===== src/rtl/mul_pkg.sv =====
// rtl/mul_pkg.sv - shared types and helpers for the multiplier issue/collect controller
// Purpose: request opcode enum, opcode-to-sign mapping, high-half select,
//          and the credit counter width for the default FIFO depth.
// Ports: none (package).
package mul_pkg;

  typedef enum logic [1:0] {
    MUL    = 2'd0,
    MULH   = 2'd1,
    MULHSU = 2'd2,
    MULHU  = 2'd3
  } mul_op_e;

  localparam int unsigned DEF_DEPTH = 8;
  // Credit counts 0..DEPTH inclusive, hence DEPTH+1 states.
  localparam int unsigned CREDIT_W  = $clog2(DEF_DEPTH + 1);

  // Returns {op1_sign, op2_sign}. MUL only keeps the low half, which does
  // not depend on operand signedness, so it uses the unsigned form.
  function automatic logic [1:0] op_signs(mul_op_e op);
    case (op)
      MULH:    return 2'b11;
      MULHSU:  return 2'b10;
      default: return 2'b00;
    endcase
  endfunction

  // Every opcode except MUL returns the upper half of the product.
  function automatic logic op_hi_sel(mul_op_e op);
    return (op != MUL);
  endfunction

endpackage


===== src/rtl/mul_issue_collect_if.sv =====
// rtl/mul_issue_collect_if.sv - request/response handshake bundle for the issue/collect controller
// Purpose: groups the valid/ready request channel and the response channel.
// Signals: req_valid/req_ready/req_op/req_a/req_b/req_tag (request),
//          rsp_valid/rsp_ready/rsp_data/rsp_tag (response).
// Modports: master = requester/consumer side, slave = controller side.
interface mul_issue_collect_if #(
  parameter int WIDTH = 64,
  parameter int TAG_W = 4
);
  import mul_pkg::*;

  logic             req_valid;
  logic             req_ready;
  mul_op_e          req_op;
  logic [WIDTH-1:0] req_a;
  logic [WIDTH-1:0] req_b;
  logic [TAG_W-1:0] req_tag;

  logic             rsp_valid;
  logic             rsp_ready;
  logic [WIDTH-1:0] rsp_data;
  logic [TAG_W-1:0] rsp_tag;

  modport master (
    output req_valid, req_op, req_a, req_b, req_tag, rsp_ready,
    input  req_ready, rsp_valid, rsp_data, rsp_tag
  );

  modport slave (
    input  req_valid, req_op, req_a, req_b, req_tag, rsp_ready,
    output req_ready, rsp_valid, rsp_data, rsp_tag
  );

endinterface


===== src/rtl/mul_result_fifo.sv =====
// rtl/mul_result_fifo.sv - result buffer between the multiplier and the consumer
// Purpose: synchronous FIFO, DEPTH x DW, head shown combinationally, no
//          write-to-read bypass. When empty the last popped word is held.
// Ports: clk, rst (async active-high), clr (sync clear), wr_en/wr_data,
//        rd_en/rd_data (head), count (occupancy 0..DEPTH).
module mul_result_fifo #(
  parameter int DEPTH = 8,
  parameter int DW    = 68
) (
  input  logic                   clk,
  input  logic                   rst,
  input  logic                   clr,
  input  logic                   wr_en,
  input  logic [DW-1:0]          wr_data,
  input  logic                   rd_en,
  output logic [DW-1:0]          rd_data,
  output logic [$clog2(DEPTH):0] count
);

  localparam int AW = $clog2(DEPTH);

  logic [DW-1:0] r_mem [DEPTH];
  logic [AW:0]   r_wr_ptr;
  logic [AW:0]   r_rd_ptr;
  logic [DW-1:0] r_last;
  logic          w_empty;
  logic          w_pop;

  assign w_empty = (r_wr_ptr == r_rd_ptr);
  assign w_pop   = rd_en & ~w_empty;
  assign count   = r_wr_ptr - r_rd_ptr;
  assign rd_data = w_empty ? r_last : r_mem[r_rd_ptr[AW-1:0]];

  // Overflow is impossible: the upstream credit scheme bounds occupancy.
  always_ff @(posedge clk or posedge rst) begin
    if (rst) begin
      r_wr_ptr <= '0;
      r_rd_ptr <= '0;
      r_last   <= '0;
    end else if (clr) begin
      r_wr_ptr <= '0;
      r_rd_ptr <= '0;
    end else begin
      if (wr_en) r_wr_ptr <= r_wr_ptr + 1'b1;
      if (w_pop) begin
        r_rd_ptr <= r_rd_ptr + 1'b1;
        r_last   <= r_mem[r_rd_ptr[AW-1:0]];
      end
    end
  end

  always_ff @(posedge clk) begin
    if (wr_en) r_mem[r_wr_ptr[AW-1:0]] <= wr_data;
  end

endmodule


===== src/rtl/mul_issue_collect.sv =====
// rtl/mul_issue_collect.sv - issue/collect controller around a fixed-latency pipelined multiplier
// Purpose: accepts requests, drives multiplier operands and signs, tracks
//          tag/half-select alongside the multiplier, buffers results.
// Ports: clk, rst (async active-high), bus (slave: req_*/rsp_*), flush,
//        mul_op1/mul_op1_sign/mul_op2/mul_op2_sign (to multiplier),
//        mul_result (2*WIDTH product from multiplier).
module mul_issue_collect
  import mul_pkg::*;
#(
  parameter int WIDTH       = 64,
  parameter int MUL_LATENCY = 6,
  parameter int DEPTH       = DEF_DEPTH,
  parameter int TAG_W       = 4
) (
  input  logic                 clk,
  input  logic                 rst,
  mul_issue_collect_if.slave   bus,
  input  logic                 flush,
  output logic [WIDTH-1:0]     mul_op1,
  output logic                 mul_op1_sign,
  output logic [WIDTH-1:0]     mul_op2,
  output logic                 mul_op2_sign,
  input  logic [2*WIDTH-1:0]   mul_result
);

  localparam int CW = $clog2(DEPTH + 1);

  logic                              w_accept;
  logic                              w_pop;
  logic [1:0]                        w_signs;
  logic [CW-1:0]                     r_credit;
  logic [CW-1:0]                     w_credit_nxt;
  logic                              r_req_ready;
  logic [MUL_LATENCY-1:0]            r_vld;
  logic [MUL_LATENCY-1:0]            r_hi;
  logic [MUL_LATENCY-1:0][TAG_W-1:0] r_tag;
  logic [WIDTH-1:0]                  w_half;
  logic [$clog2(DEPTH):0]            w_fifo_count;

  // A request presented during flush must not be taken.
  assign bus.req_ready = r_req_ready & ~flush;
  assign w_accept      = bus.req_valid & bus.req_ready;
  assign bus.rsp_valid = (w_fifo_count != '0);
  assign w_pop         = bus.rsp_valid & bus.rsp_ready;

  // Operands are gated so the multiplier only sees live requests.
  assign w_signs      = op_signs(bus.req_op);
  assign mul_op1      = w_accept ? bus.req_a : '0;
  assign mul_op2      = w_accept ? bus.req_b : '0;
  assign mul_op1_sign = w_accept & w_signs[1];
  assign mul_op2_sign = w_accept & w_signs[0];

  // Credit covers both in-flight products and buffered results, so a
  // result leaving the multiplier always has a FIFO slot waiting for it.
  always_comb begin
    w_credit_nxt = r_credit;
    if (w_accept && !w_pop)      w_credit_nxt = r_credit + CW'(1);
    else if (!w_accept && w_pop) w_credit_nxt = r_credit - CW'(1);
  end

  // req_ready is registered from the next credit value, so a pop while
  // full only reopens the request channel on the following cycle.
  always_ff @(posedge clk or posedge rst) begin
    if (rst) begin
      r_credit    <= '0;
      r_req_ready <= 1'b0;
    end else if (flush) begin
      r_credit    <= '0;
      r_req_ready <= 1'b1;
    end else begin
      r_credit    <= w_credit_nxt;
      r_req_ready <= (w_credit_nxt < CW'(DEPTH));
    end
  end

  // Tracking pipeline: the last stage lines up with mul_result.
  always_ff @(posedge clk or posedge rst) begin
    if (rst) begin
      r_vld <= '0;
      r_hi  <= '0;
      r_tag <= '0;
    end else begin
      r_vld[0] <= w_accept;
      r_hi[0]  <= op_hi_sel(bus.req_op);
      r_tag[0] <= bus.req_tag;
      for (int i = 1; i < MUL_LATENCY; i++) begin
        r_vld[i] <= r_vld[i-1];
        r_hi[i]  <= r_hi[i-1];
        r_tag[i] <= r_tag[i-1];
      end
      if (flush) r_vld <= '0;
    end
  end

  assign w_half = r_hi[MUL_LATENCY-1] ? mul_result[2*WIDTH-1:WIDTH]
                                      : mul_result[WIDTH-1:0];

  mul_result_fifo #(
    .DEPTH (DEPTH),
    .DW    (WIDTH + TAG_W)
  ) u_fifo (
    .clk     (clk),
    .rst     (rst),
    .clr     (flush),
    .wr_en   (r_vld[MUL_LATENCY-1]),
    .wr_data ({r_tag[MUL_LATENCY-1], w_half}),
    .rd_en   (w_pop),
    .rd_data ({bus.rsp_tag, bus.rsp_data}),
    .count   (w_fifo_count)
  );

endmodule


===== src/flat_wrapper.sv =====
// flat-port wrapper written by rule: the top's interface ports become plain ports
module mul_issue_collect_flat import mul_pkg::*;
#(
  parameter int WIDTH       = 64,
  parameter int MUL_LATENCY = 6,
  parameter int DEPTH       = DEF_DEPTH,
  parameter int TAG_W       = 4
)
  (clk, rst, flush, mul_op1, mul_op1_sign, mul_op2, mul_op2_sign, mul_result, bus_req_valid, bus_req_op, bus_req_a, bus_req_b, bus_req_tag, bus_rsp_ready, bus_req_ready, bus_rsp_valid, bus_rsp_data, bus_rsp_tag);
  mul_issue_collect_if #(.WIDTH(WIDTH), .TAG_W(TAG_W)) bus_i ();
  input  logic clk;
  input  logic rst;
  input  logic flush;
  output logic [WIDTH-1:0] mul_op1;
  output logic mul_op1_sign;
  output logic [WIDTH-1:0] mul_op2;
  output logic mul_op2_sign;
  input  logic [2*WIDTH-1:0] mul_result;
  input wire logic [$bits(bus_i.req_valid)-1:0] bus_req_valid;
  input wire logic [$bits(bus_i.req_op)-1:0] bus_req_op;
  input wire logic [$bits(bus_i.req_a)-1:0] bus_req_a;
  input wire logic [$bits(bus_i.req_b)-1:0] bus_req_b;
  input wire logic [$bits(bus_i.req_tag)-1:0] bus_req_tag;
  input wire logic [$bits(bus_i.rsp_ready)-1:0] bus_rsp_ready;
  output wire logic [$bits(bus_i.req_ready)-1:0] bus_req_ready;
  output wire logic [$bits(bus_i.rsp_valid)-1:0] bus_rsp_valid;
  output wire logic [$bits(bus_i.rsp_data)-1:0] bus_rsp_data;
  output wire logic [$bits(bus_i.rsp_tag)-1:0] bus_rsp_tag;
  assign bus_i.req_valid = bus_req_valid;
  assign bus_i.req_op = bus_req_op;
  assign bus_i.req_a = bus_req_a;
  assign bus_i.req_b = bus_req_b;
  assign bus_i.req_tag = bus_req_tag;
  assign bus_i.rsp_ready = bus_rsp_ready;
  assign bus_req_ready = bus_i.req_ready;
  assign bus_rsp_valid = bus_i.rsp_valid;
  assign bus_rsp_data = bus_i.rsp_data;
  assign bus_rsp_tag = bus_i.rsp_tag;
  mul_issue_collect #(.WIDTH(WIDTH), .MUL_LATENCY(MUL_LATENCY), .DEPTH(DEPTH), .TAG_W(TAG_W)) u_core (.clk(clk), .rst(rst), .bus(bus_i), .flush(flush), .mul_op1(mul_op1), .mul_op1_sign(mul_op1_sign), .mul_op2(mul_op2), .mul_op2_sign(mul_op2_sign), .mul_result(mul_result));
endmodule

===== config.mk =====
export PLATFORM = asap7
export DESIGN_NAME = mul_issue_collect_flat
export DESIGN_NICKNAME = d
export VERILOG_FILES = /design/src/rtl/mul_pkg.sv /design/src/rtl/mul_issue_collect_if.sv /design/src/rtl/mul_result_fifo.sv /design/src/rtl/mul_issue_collect.sv /design/src/flat_wrapper.sv
export SDC_FILE = /design/constraint.sdc
export NUM_CORES = 1
export LEC_CHECK = 0
export ABC_CLOCK_PERIOD_IN_PS = 330
export BUFFER_PORTS_ARGS = -buffer_cell BUFx4_ASAP7_75t_R
export CAP_MARGIN = 20
export CORE_MARGIN = 0.75
export CORE_UTILIZATION = 45
export CORNER = BC
export DETAILED_ROUTE_END_ITERATION = 10
export PLACE_DENSITY = 0.75
export SYNTH_ARGS = -nofsm -noshare
export SYNTH_HDL_FRONTEND = slang
export SYNTH_SLANG_ARGS = --single-unit

===== constraint.sdc =====
# times in ps, capacitances in fF
create_clock -name clk -period 330 [get_ports clk]
set_input_delay 66 -clock clk [delete_from_list [all_inputs] [get_ports clk]]
set_output_delay 66 -clock clk [all_outputs]
set_load 10 [all_outputs]

## After elaboration in Yosys (flattened, before gate mapping)

Memories as Yosys holds them, arrays and structs flattened.
Index checks and enable logic that the tools add are counted.

| operators by class | value |
|---|---|
| $add $sub $neg | 5 |
| order comparisons | 1 |
| equal/unequal tests | 3 |
| mux-type cells | 16 |
| bitwise gates (word level) | 8 |
| reduce and logical (&&, ||, !) cells | 9 |

Operator list:

| cell | count |
|---|---|
| 64-bit two-way mux | 3 |
| 68-bit two-way mux | 1 |
| 4-bit two-way mux | 7 |
| 4-bit by 1-bit adder with 4-bit output (second input constant) | 3 |
| 1-bit AND | 6 |
| 6-bit two-way mux | 1 |
| 2-bit nonzero test | 3 |
| 4-bit == test | 1 |
| 4-bit less-than comparator (second input constant) | 1 |
| 2-bit case mux with 2 select lines | 1 |
| 4-bit nonzero test | 1 |
| 4-bit by 1-bit subtractor with 4-bit output (second input constant) | 1 |
| 4-bit subtractor | 1 |
| 1-bit two-way mux | 3 |
| 2-bit by 1-bit == test with 1-bit output (second input constant) | 1 |
| 2-bit == test (second input constant) | 1 |
| 1-bit logical AND | 2 |
| 1-bit zero test | 2 |
| 1-bit NOT | 2 |
| 2-bit AND reduction | 1 |

| storage, ports and cells | value |
|---|---|
| bits in registers | 117 |
| bits in writable memories | 544 |
| input bits | 267 |
| output and inout port bits | 200 |
| word-level logic and storage cells | 56 |
| memories kept | 1 |

Memory list:

| name | words | width | read ports | clocked after Yosys merged registers in | wr ports | RTL line | source |
|---|---|---|---|---|---|---|---|
| u_core.u_fifo.r_mem | 8 | 68 | 1 | 0 | 1 | mul_result_fifo.sv:22 | `logic [DW-1:0] r_mem [DEPTH];` |

## Logic depth before layout (Yosys ltp)

Gate-level depths: netlist of the first run.

| depth | value |
|---|---|
| depth in word-level cells | 9 |
| depth in mapped cells | 9 |
| depth with buffers taken out | 6 |

## Cells and area by module

From an unflattened synthesis of the first run, not the netlist that was laid out.

| second synthesis, totals | value |
|---|---|
| cells, all modules | 3,460 |
| area, all modules | 459.474 µm² |

Modules (own cells, without submodules):

| module | instances | cells each | area an instance (µm²) | seq. area each (µm²) |
|---|---|---|---|---|
| mul_result_fifo | 1 | 3,034 | 411.243 | 187.440 |
| mul_issue_collect | 1 | 426 | 48.231 | 15.542 |

## Worst setup path after synthesis of the first run

No wires, ideal clock.

| timing path | value |
|---|---|
| path kind | register to output |
| start point | reg u_core.u_fifo.r_wr_ptr[2] |
| end point | out bus_rsp_data[58] |
| arrival time | 211.7 ps |
| required time | 264.0 ps |
| slack | 52.3 ps |
| stages on the path, launching flop included | 8 |
| path buffers | 2 |
| cells stage by stage | DFFASRHQNx1 > XNOR2x1 > AND4x2 > INVx1 > BUFx2 > BUFx2 > OR2x2 > OAI21x1 |

| between the ends | value |
|---|---|
| cells in the longest elaborated chain, start to end | 2 |

RTL lines:

| element | RTL line | source |
|---|---|---|
| start, declared | mul_result_fifo.sv:23 | `logic [AW:0] r_wr_ptr;` |
| start signal, assigned | mul_result_fifo.sv:44 | `if (wr_en) r_wr_ptr <= r_wr_ptr + 1'b1;` |
| 4-bit == test | mul_result_fifo.sv:29 | `assign w_empty = (r_wr_ptr == r_rd_ptr);` |
| 68-bit two-way mux | mul_result_fifo.sv:32 | `assign rd_data = w_empty ? r_last : r_mem[r_rd_ptr[AW-1:0]];` |
| end, declared | flat_wrapper.sv:27 | `output wire logic [$bits(bus_i.rsp_data)-1:0] bus_rsp_data;` |

Every way passes these cells.

## Worst setup path in the final report of the first run

| timing path | value |
|---|---|
| start point | reg u_core.u_fifo.r_rd_ptr[0] |
| end point | out bus_rsp_data[11] |

| between the ends | value |
|---|---|
| cells in the longest elaborated chain, start to end | 2 |
| elaborated cells between the ends (all ways) | 3 |
| those cells by class | eq/ne (1); mux (1); memory (1) |

RTL lines:

| element | RTL line | source |
|---|---|---|
| start, declared | mul_result_fifo.sv:24 | `logic [AW:0] r_rd_ptr;` |
| start signal, assigned | mul_result_fifo.sv:46 | `r_rd_ptr <= r_rd_ptr + 1'b1;` |
| memory read 8 x 68 bit / 4-bit == test (equally long branches) | n/a |  |
| 68-bit two-way mux (*) | mul_result_fifo.sv:32 |  |

Every way passes the cells marked *; elsewhere a longest branch is shown, timed or not.

==> run summary, run 1 <==
root buf cell = BUFx8
Die Wd = 33.95 um
hold_ws = 9.599 ps
top post-synthesis cells by area = DFFHQNx1, NAND2x1, OA21x2
number of buffers on the longest clock path = 3
Synth Flop Type = DFFHQNx1
post-synthesis cell count = 3,715
Final nets = 4,487
port bufs = 466
register area share after synthesis = 42.84%
DR WL/cell = 2.439 um
share of the synthesized area in the top cell type = 33.48%
most common library cells after synthesis = NAND2x1, OA21x2, DFFHQNx1, INVx1, BUFx2
1st-iter DRT viols = 664
failing checks = setup timing
worst ir drop on vdd = 9875 uV
area grow syn2layout = 17.14%
Avg Vias per Cell = 7.444
Routed Wire Length = 11.09 mm
H-tree depth = 2
buffers plus inverters on the worst setup path = 5
Worst EP arrival = 298 ps
vias = 33,826
Setup WS post-layout = -34.08 ps
startpoint types = register
Synth warnings = 1
Ant. Diodes = 0
Synth cell types = 31
Internal = 5593 uW
Most common cell on crit path = BUFx6f
CP Data Required Time = 264 ps
Initial Util = 45.51%
Max-Cap Viols = 0
setup TNS = -1918 ps
worst slew pin tran = 173.1 ps
Seq pwr share = 42.9%
Placeable Area = 1041 sq um
register area = 203.0 sq um
row count = 119
Hold Crit Class = primary input to register
number of global-route vias before repair = 30,514
Detail Route Antenna Nets = 0
period utilization = 110.3%
Comb power frac = 30.0%
DRC viols = 0
Net Switching = 2448 uW
die height = 33.95 um
cells along the critical path = BUFx3 -> BUFx6f -> BUFx12f -> BUFx6f -> NAND2x1 -> OA211x2 -> OR3x1 -> NAND2x1 -> OAI21x1 -> BUFx6f
Peak Freq = 2747 MHz
worst-skew pair later-pin latency = 71 ps
Syn Std Cell Area = 473.8 sq um
flip-flop and latch count after synthesis = 661
cell taking the most area after synthesis = DFFHQNx1
Placed Area = 527.4 sq um
Setup CP Type = register to output port
crit-path max FO = 9
Clock power frac = 27.1%
first-pass GRT wire length = 16.45 mm
PwrDens = 14,490 nW/um^2
fraction of layout instances using a drive strength above 1 = 41.76%
CP max stage cell = DFFASRHQNx1
placed wire-length estimate = 7.457 mm
area occupied by multi-input gates = 234.8 sq um
endpoints failing setup = 68
Pre-antenna DRT Iters = 4
Setup Skew = 6.673 ps
CP Capture Type = output port
most common cell in the netlist = NAND2x1
CP top delay family = buffers and inverters
Largest stage delay, worst path = 46 ps
fill count = 5,227
largest net degree at the start of global routing = 79
Post-synth ARST share = 17.70%
P_leak = 0.3953 uW
status = complete, but fails checks
gpl congestion = 0.7298
Avg Cell Area, Syn = 0.1275 sq um
Slew HR = 45.92%
final instance area = 555.0 sq um
Slew Limit Fails = 0
io pins = 467
Total Routing Usage GR = 11.07%
CTS Buf Count = 35
clk slew on worst S/H paths = 15 ps
final-report hold violation count = 0
RSZ-0062 raised after global routing = yes
Num Clock Sinks = 661
CTS tree = done
die area = 1152 sq um
Final min period = 364.1 ps
GRT overflow = 0
sw frac = 30.45%
==> power by group through the flow <==
| stage | Clock [uW] | Sequential, uW | Combinational, uW |
|---|---|---|---|
| after floorplan | 0 | 3540 | 1750 |
| after global placement | 0 | 3540 | 2240 |
| after detailed placement | 0 | 3550 | 2250 |
| after CTS | 2190 | 3460 | 2320 |
| after global routing | 2270 | 3460 | 2490 |
| final | 2180 | 3450 | 2410 |
==> layout by cell type (no fill, tap or decap), drive strengths merged, types with 117 or more instances in the layout <==
cell type and count:
OA211 273, AND3 136, DFFASRHQN 117, OA21 547, INV 324, NAND2 888
BUF 708, OR3 145, DFFHQN 544, AND2 139, TIEHI 117
==> layout make-up <==
| cell class | count | share of cell area (%) |
|---|---|---|
| Multi-Input combinational cell | 2436 | 42.31 |
| Timing Repair Buffer | 653 | 13.59 |
| Sequential cell | 661 | 36.57 |
| Clock buffer | 55 | 2.396 |
| Inverter | 316 | 2.514 |
| Clock inverter | 8 | 0.1235 |
| Tie cell | 117 | 0.9221 |
| Tap cell | 298 | 1.566 |
==> worst paths after layout <==
kind	startpoint	endpoint	cells past startpoint	slack, ps
setup / recovery	u_core.u_fifo.r_rd_ptr[0]	bus_rsp_data[11]	10	-34
hold / removal	bus_req_tag[1]	u_core.r_tag[1]	2	10
setup reg to reg	u_core.u_fifo.r_rd_ptr[0]	u_core.u_fifo.r_last[30]	9	26
hold reg to reg	u_core.r_tag[5]	u_core.r_tag[9]	1	28
max in group asynchronous	rst	u_core.r_tag[7]	3	237
min in group asynchronous	rst	u_core.r_tag[10]	2	17
==> routing by layer <==
layer / vias up / GRT usage, % / wire length [um]
M4: 275 / 3.017 / 1034
M5: 12 / 2.237 / 338
M7: - / 0.7872 / 90
M3: 1855 / 23.26 / 5510
M2: 18628 / 24.68 / 4110
M6: 12 / 0.02164 / 1
M1: 13044 / - / -
==> registers in the layout, indices dropped and copies added, names as in the netlist, 4 cells and up <==
signal / count
u_core.u_fifo.r_wr_ptr: 4
u_core.r_hi: 6
u_core.r_tag: 24
u_core.u_fifo.r_mem: 544
u_core.u_fifo.r_last: 68
u_core.r_vld: 6
u_core.r_credit: 4
u_core.u_fifo.r_rd_ptr: 4
==> kinds of logic after synthesis <==
| logic type | synth area share [%] |
|---|---|
| xor gates and xnor gates | 0.4155 |
| buffers and inverters | 7.660 |
| AOI/OAI and AO/OA | 23.22 |
| DFF | 42.84 |
| other | 0.009232 |
| and+or+nand+nor | 25.85 |
==> metrics by stage <==
stage,std cells,setup slack (ps),total power (uW),util (%)
final,4544,-34.08,8042,53.31
after CTS,4501,-36.35,7965,52.53
after global routing,4544,-48.27,8223,53.31
after detailed placement,4421,34.01,5796,50.66
after global placement,4421,34.84,5782,50.66
after floorplan,3831,47.35,5286,-
==> what timing repair did <==
item                                    4_1_cts  5_1_grt
hold buffers                                  4        0
setup buffers                                 7       26
gates cloned                                  6       17
endpoints found under the setup margin       68       69
hold endpoints to repair                      4        0
pin swaps                                    27       57
resized for setup                           117      130
Note: power is estimated with default switching activity, not from simulation.
==> run 2: changes to the inputs <==
--- a/config.mk
+++ b/config.mk
@@ -6,5 +6,4 @@
 export NUM_CORES = 1
 export LEC_CHECK = 0
-export ABC_CLOCK_PERIOD_IN_PS = 330
 export BUFFER_PORTS_ARGS = -buffer_cell BUFx4_ASAP7_75t_R
 export CAP_MARGIN = 20
==> constraint.sdc (replaced) <==
# times in ps, capacitances in fF
create_clock -name clk -period 330 [get_ports clk]
set_input_delay 16.5 -clock clk [delete_from_list [all_inputs] [get_ports clk]]
set_output_delay 16.5 -clock clk [all_outputs]
set_load 10 [all_outputs]
==> run summary, run 2 (synthesized netlist as in run 1, its figures left out) <==
failing checks = setup timing
worst setup path start = u_core.u_fifo.r_rd_ptr[0]
Total Routing Usage GR = 11.32%
status = complete, but fails checks
root buf cell = BUFx8
1st-iter DRT viols = 590
startpoint types = register
fill count = 5,211
placed wire-length estimate = 7.371 mm
Slew HR = 38.32%
endpoints failing setup = 9
H-tree depth = 2
Setup Skew = 8.640 ps
number of buffers on the longest clock path = 3
port bufs = 466
Avg Vias per Cell = 7.380
Routed Wire Length = 11.55 mm
DR WL/cell = 2.423 um
Final nets = 4,708
Die Wd = 33.95 um
Setup WS post-layout = -16.19 ps
row count = 119
most frequent cells in the layout = NAND2x1, OA21x2, DFFHQNx1
Net Switching = 2528 uW
worst-skew pair later-pin latency = 73 ps
number of global-route vias before repair = 31,426
Slew Limit Fails = 0
clk slew on worst S/H paths = 19 ps
Placeable Area = 1041 sq um
CTS tree = done
Comb power frac = 30.4%
register area = 203.0 sq um
gpl congestion = 0.7494
area occupied by multi-input gates = 234.9 sq um
die area = 1152 sq um
io pins = 467
r2r endpoint = u_core.u_fifo.r_last[16]
setup TNS = -61.94 ps
GRT overflow = 0
Setup CP Type = register to output port
largest net degree at the start of global routing = 72
vias = 35,173
Peak Freq = 2889 MHz
Seq pwr share = 42.4%
DRC viols = 0
Num Clock Sinks = 661
area grow syn2layout = 20.95%
sw frac = 31.09%
first-pass GRT wire length = 16.83 mm
Ant. Diodes = 0
PwrDens = 14,190 nW/um^2
Internal = 5604 uW
fraction of layout instances using a drive strength above 1 = 44.67%
worst ir drop on vdd = 9427 uV
total chip power = 8132 uW
die height = 33.95 um
Reg2Reg Depth = 8
P_leak = 0.4110 uW
Initial Util = 45.51%
Clock power frac = 27.2%
reg-to-reg slack, setup = 46 ps
final-report hold violation count = 0
CTS Buf Count = 35
Pre-antenna DRT Iters = 5
pre-CTS setup slack = 36.93 ps
max reg flops = 544
CP Capture Type = output port
RSZ-0062 raised after global routing = yes
Final min period = 346.2 ps
worst slew pin tran = 197.4 ps
commonest non-fill, non-tap cell in the layout = NAND2x1
crit path capture = bus_rsp_data[63]
Detail Route Antenna Nets = 0
CP Data Required Time = 314 ps
Hold Crit Class = primary input to register
Reg-to-Reg Start = u_core.u_fifo.r_rd_ptr[0]
period utilization = 104.9%
Max-Cap Viols = 0
crit-path max FO = 71
Worst EP arrival = 330 ps
[run 2: cell count changes in the layout (fill, tap and decap cells not counted), moves of 4 or more]
cell	previous run	this run
BUFx2	13	211
BUFx6f	124	92
BUFx4f	14	30
BUFx3	87	100
BUFx4	398	409
BUFx12f	27	33
INVx5	1	5
[run 2: repair_timing]
action / 4_1_cts / 5_1_grt
setup buffers: 15 / 45
hold endpoints to repair: 612 / 2
hold buffers: 202 / 3
pin swaps: 73 / 130
endpoints found under the setup margin: 68 / 68
gates resized for setup: 102 / 144
gates cloned: 4 / 22
[run 2: power groups by stage]
stage / combinational, uW / sequential, uW / clock (uW)
after floorplan: 1750 / 3540 / 0
after global placement: 2230 / 3540 / 0
after detailed placement: 2240 / 3550 / 0
after CTS: 2350 / 3460 / 2220
after global routing: 2550 / 3460 / 2300
final: 2470 / 3450 / 2210
[run 2: worst max-delay path, cell delays in order (launching register included)]
cell and delay, ps:
DFFASRHQNx1 53, BUFx6f 22, BUFx24 22, OA211x2 46, OR3x1 22, NAND2x1 15, OAI21x1 9, BUFx4 26
[run 2: area by class of cell]
cell class / instances / share of cell area [%]
multi-input cells: 2436 / 40.99
flip-flops and latches: 661 / 35.42
repair buffers: 874 / 16.23
inverters: 316 / 2.440
clock buffers: 48 / 2.168
well taps: 298 / 1.516
tie cells: 117 / 0.8931
clock inverters: 16 / 0.3359
[run 2: how the worst min path moves through the flow]
| stage | startpoint | to | slack, ps | cells past startpoint |
|---|---|---|---|---|
| floorplan | bus_req_tag[0] | u_core.r_tag[0] | 7 | 0 |
| global placement | bus_req_tag[0] | u_core.r_tag[0] | 23 | 1 |
| detailed placement | bus_req_tag[0] | u_core.r_tag[0] | 23 | 1 |
| CTS | mul_result[15] | u_core.u_fifo.r_mem[6][15] | 0.05 | 4 |
| global route | mul_result[59] | u_core.u_fifo.r_mem[2][59] | 0.4 | 5 |
| finish | mul_result[6] | u_core.u_fifo.r_mem[1][6] | 5 | 4 |
[run 2: per-stage QoR]
stage | util, % | instance area, sq um | hold WS [ps] | std cells
6_report | 55.04 | 573.0 | 5.046 | 4766
5_1_grt | 55.04 | 573.0 | 0.3574 | 4766
4_1_cts | 53.91 | 561.2 | 0.05413 | 4697
3_5_place_dp | 50.63 | 527.0 | 22.91 | 4412
3_3_place_gp | 50.63 | 527.0 | 22.89 | 4412
2_1_floorplan | - | 478.8 | 6.528 | 3831
[run 2: layer usage]
layer	GRT usage (%)	wire length (um)	vias to the layer above
M7	0.3574	40	-
M6	0.02164	2	6
M5	2.561	397	14
M4	3.113	1107	293
M3	23.86	5715	1962
M2	25.19	4285	19412
M1	-	-	13486
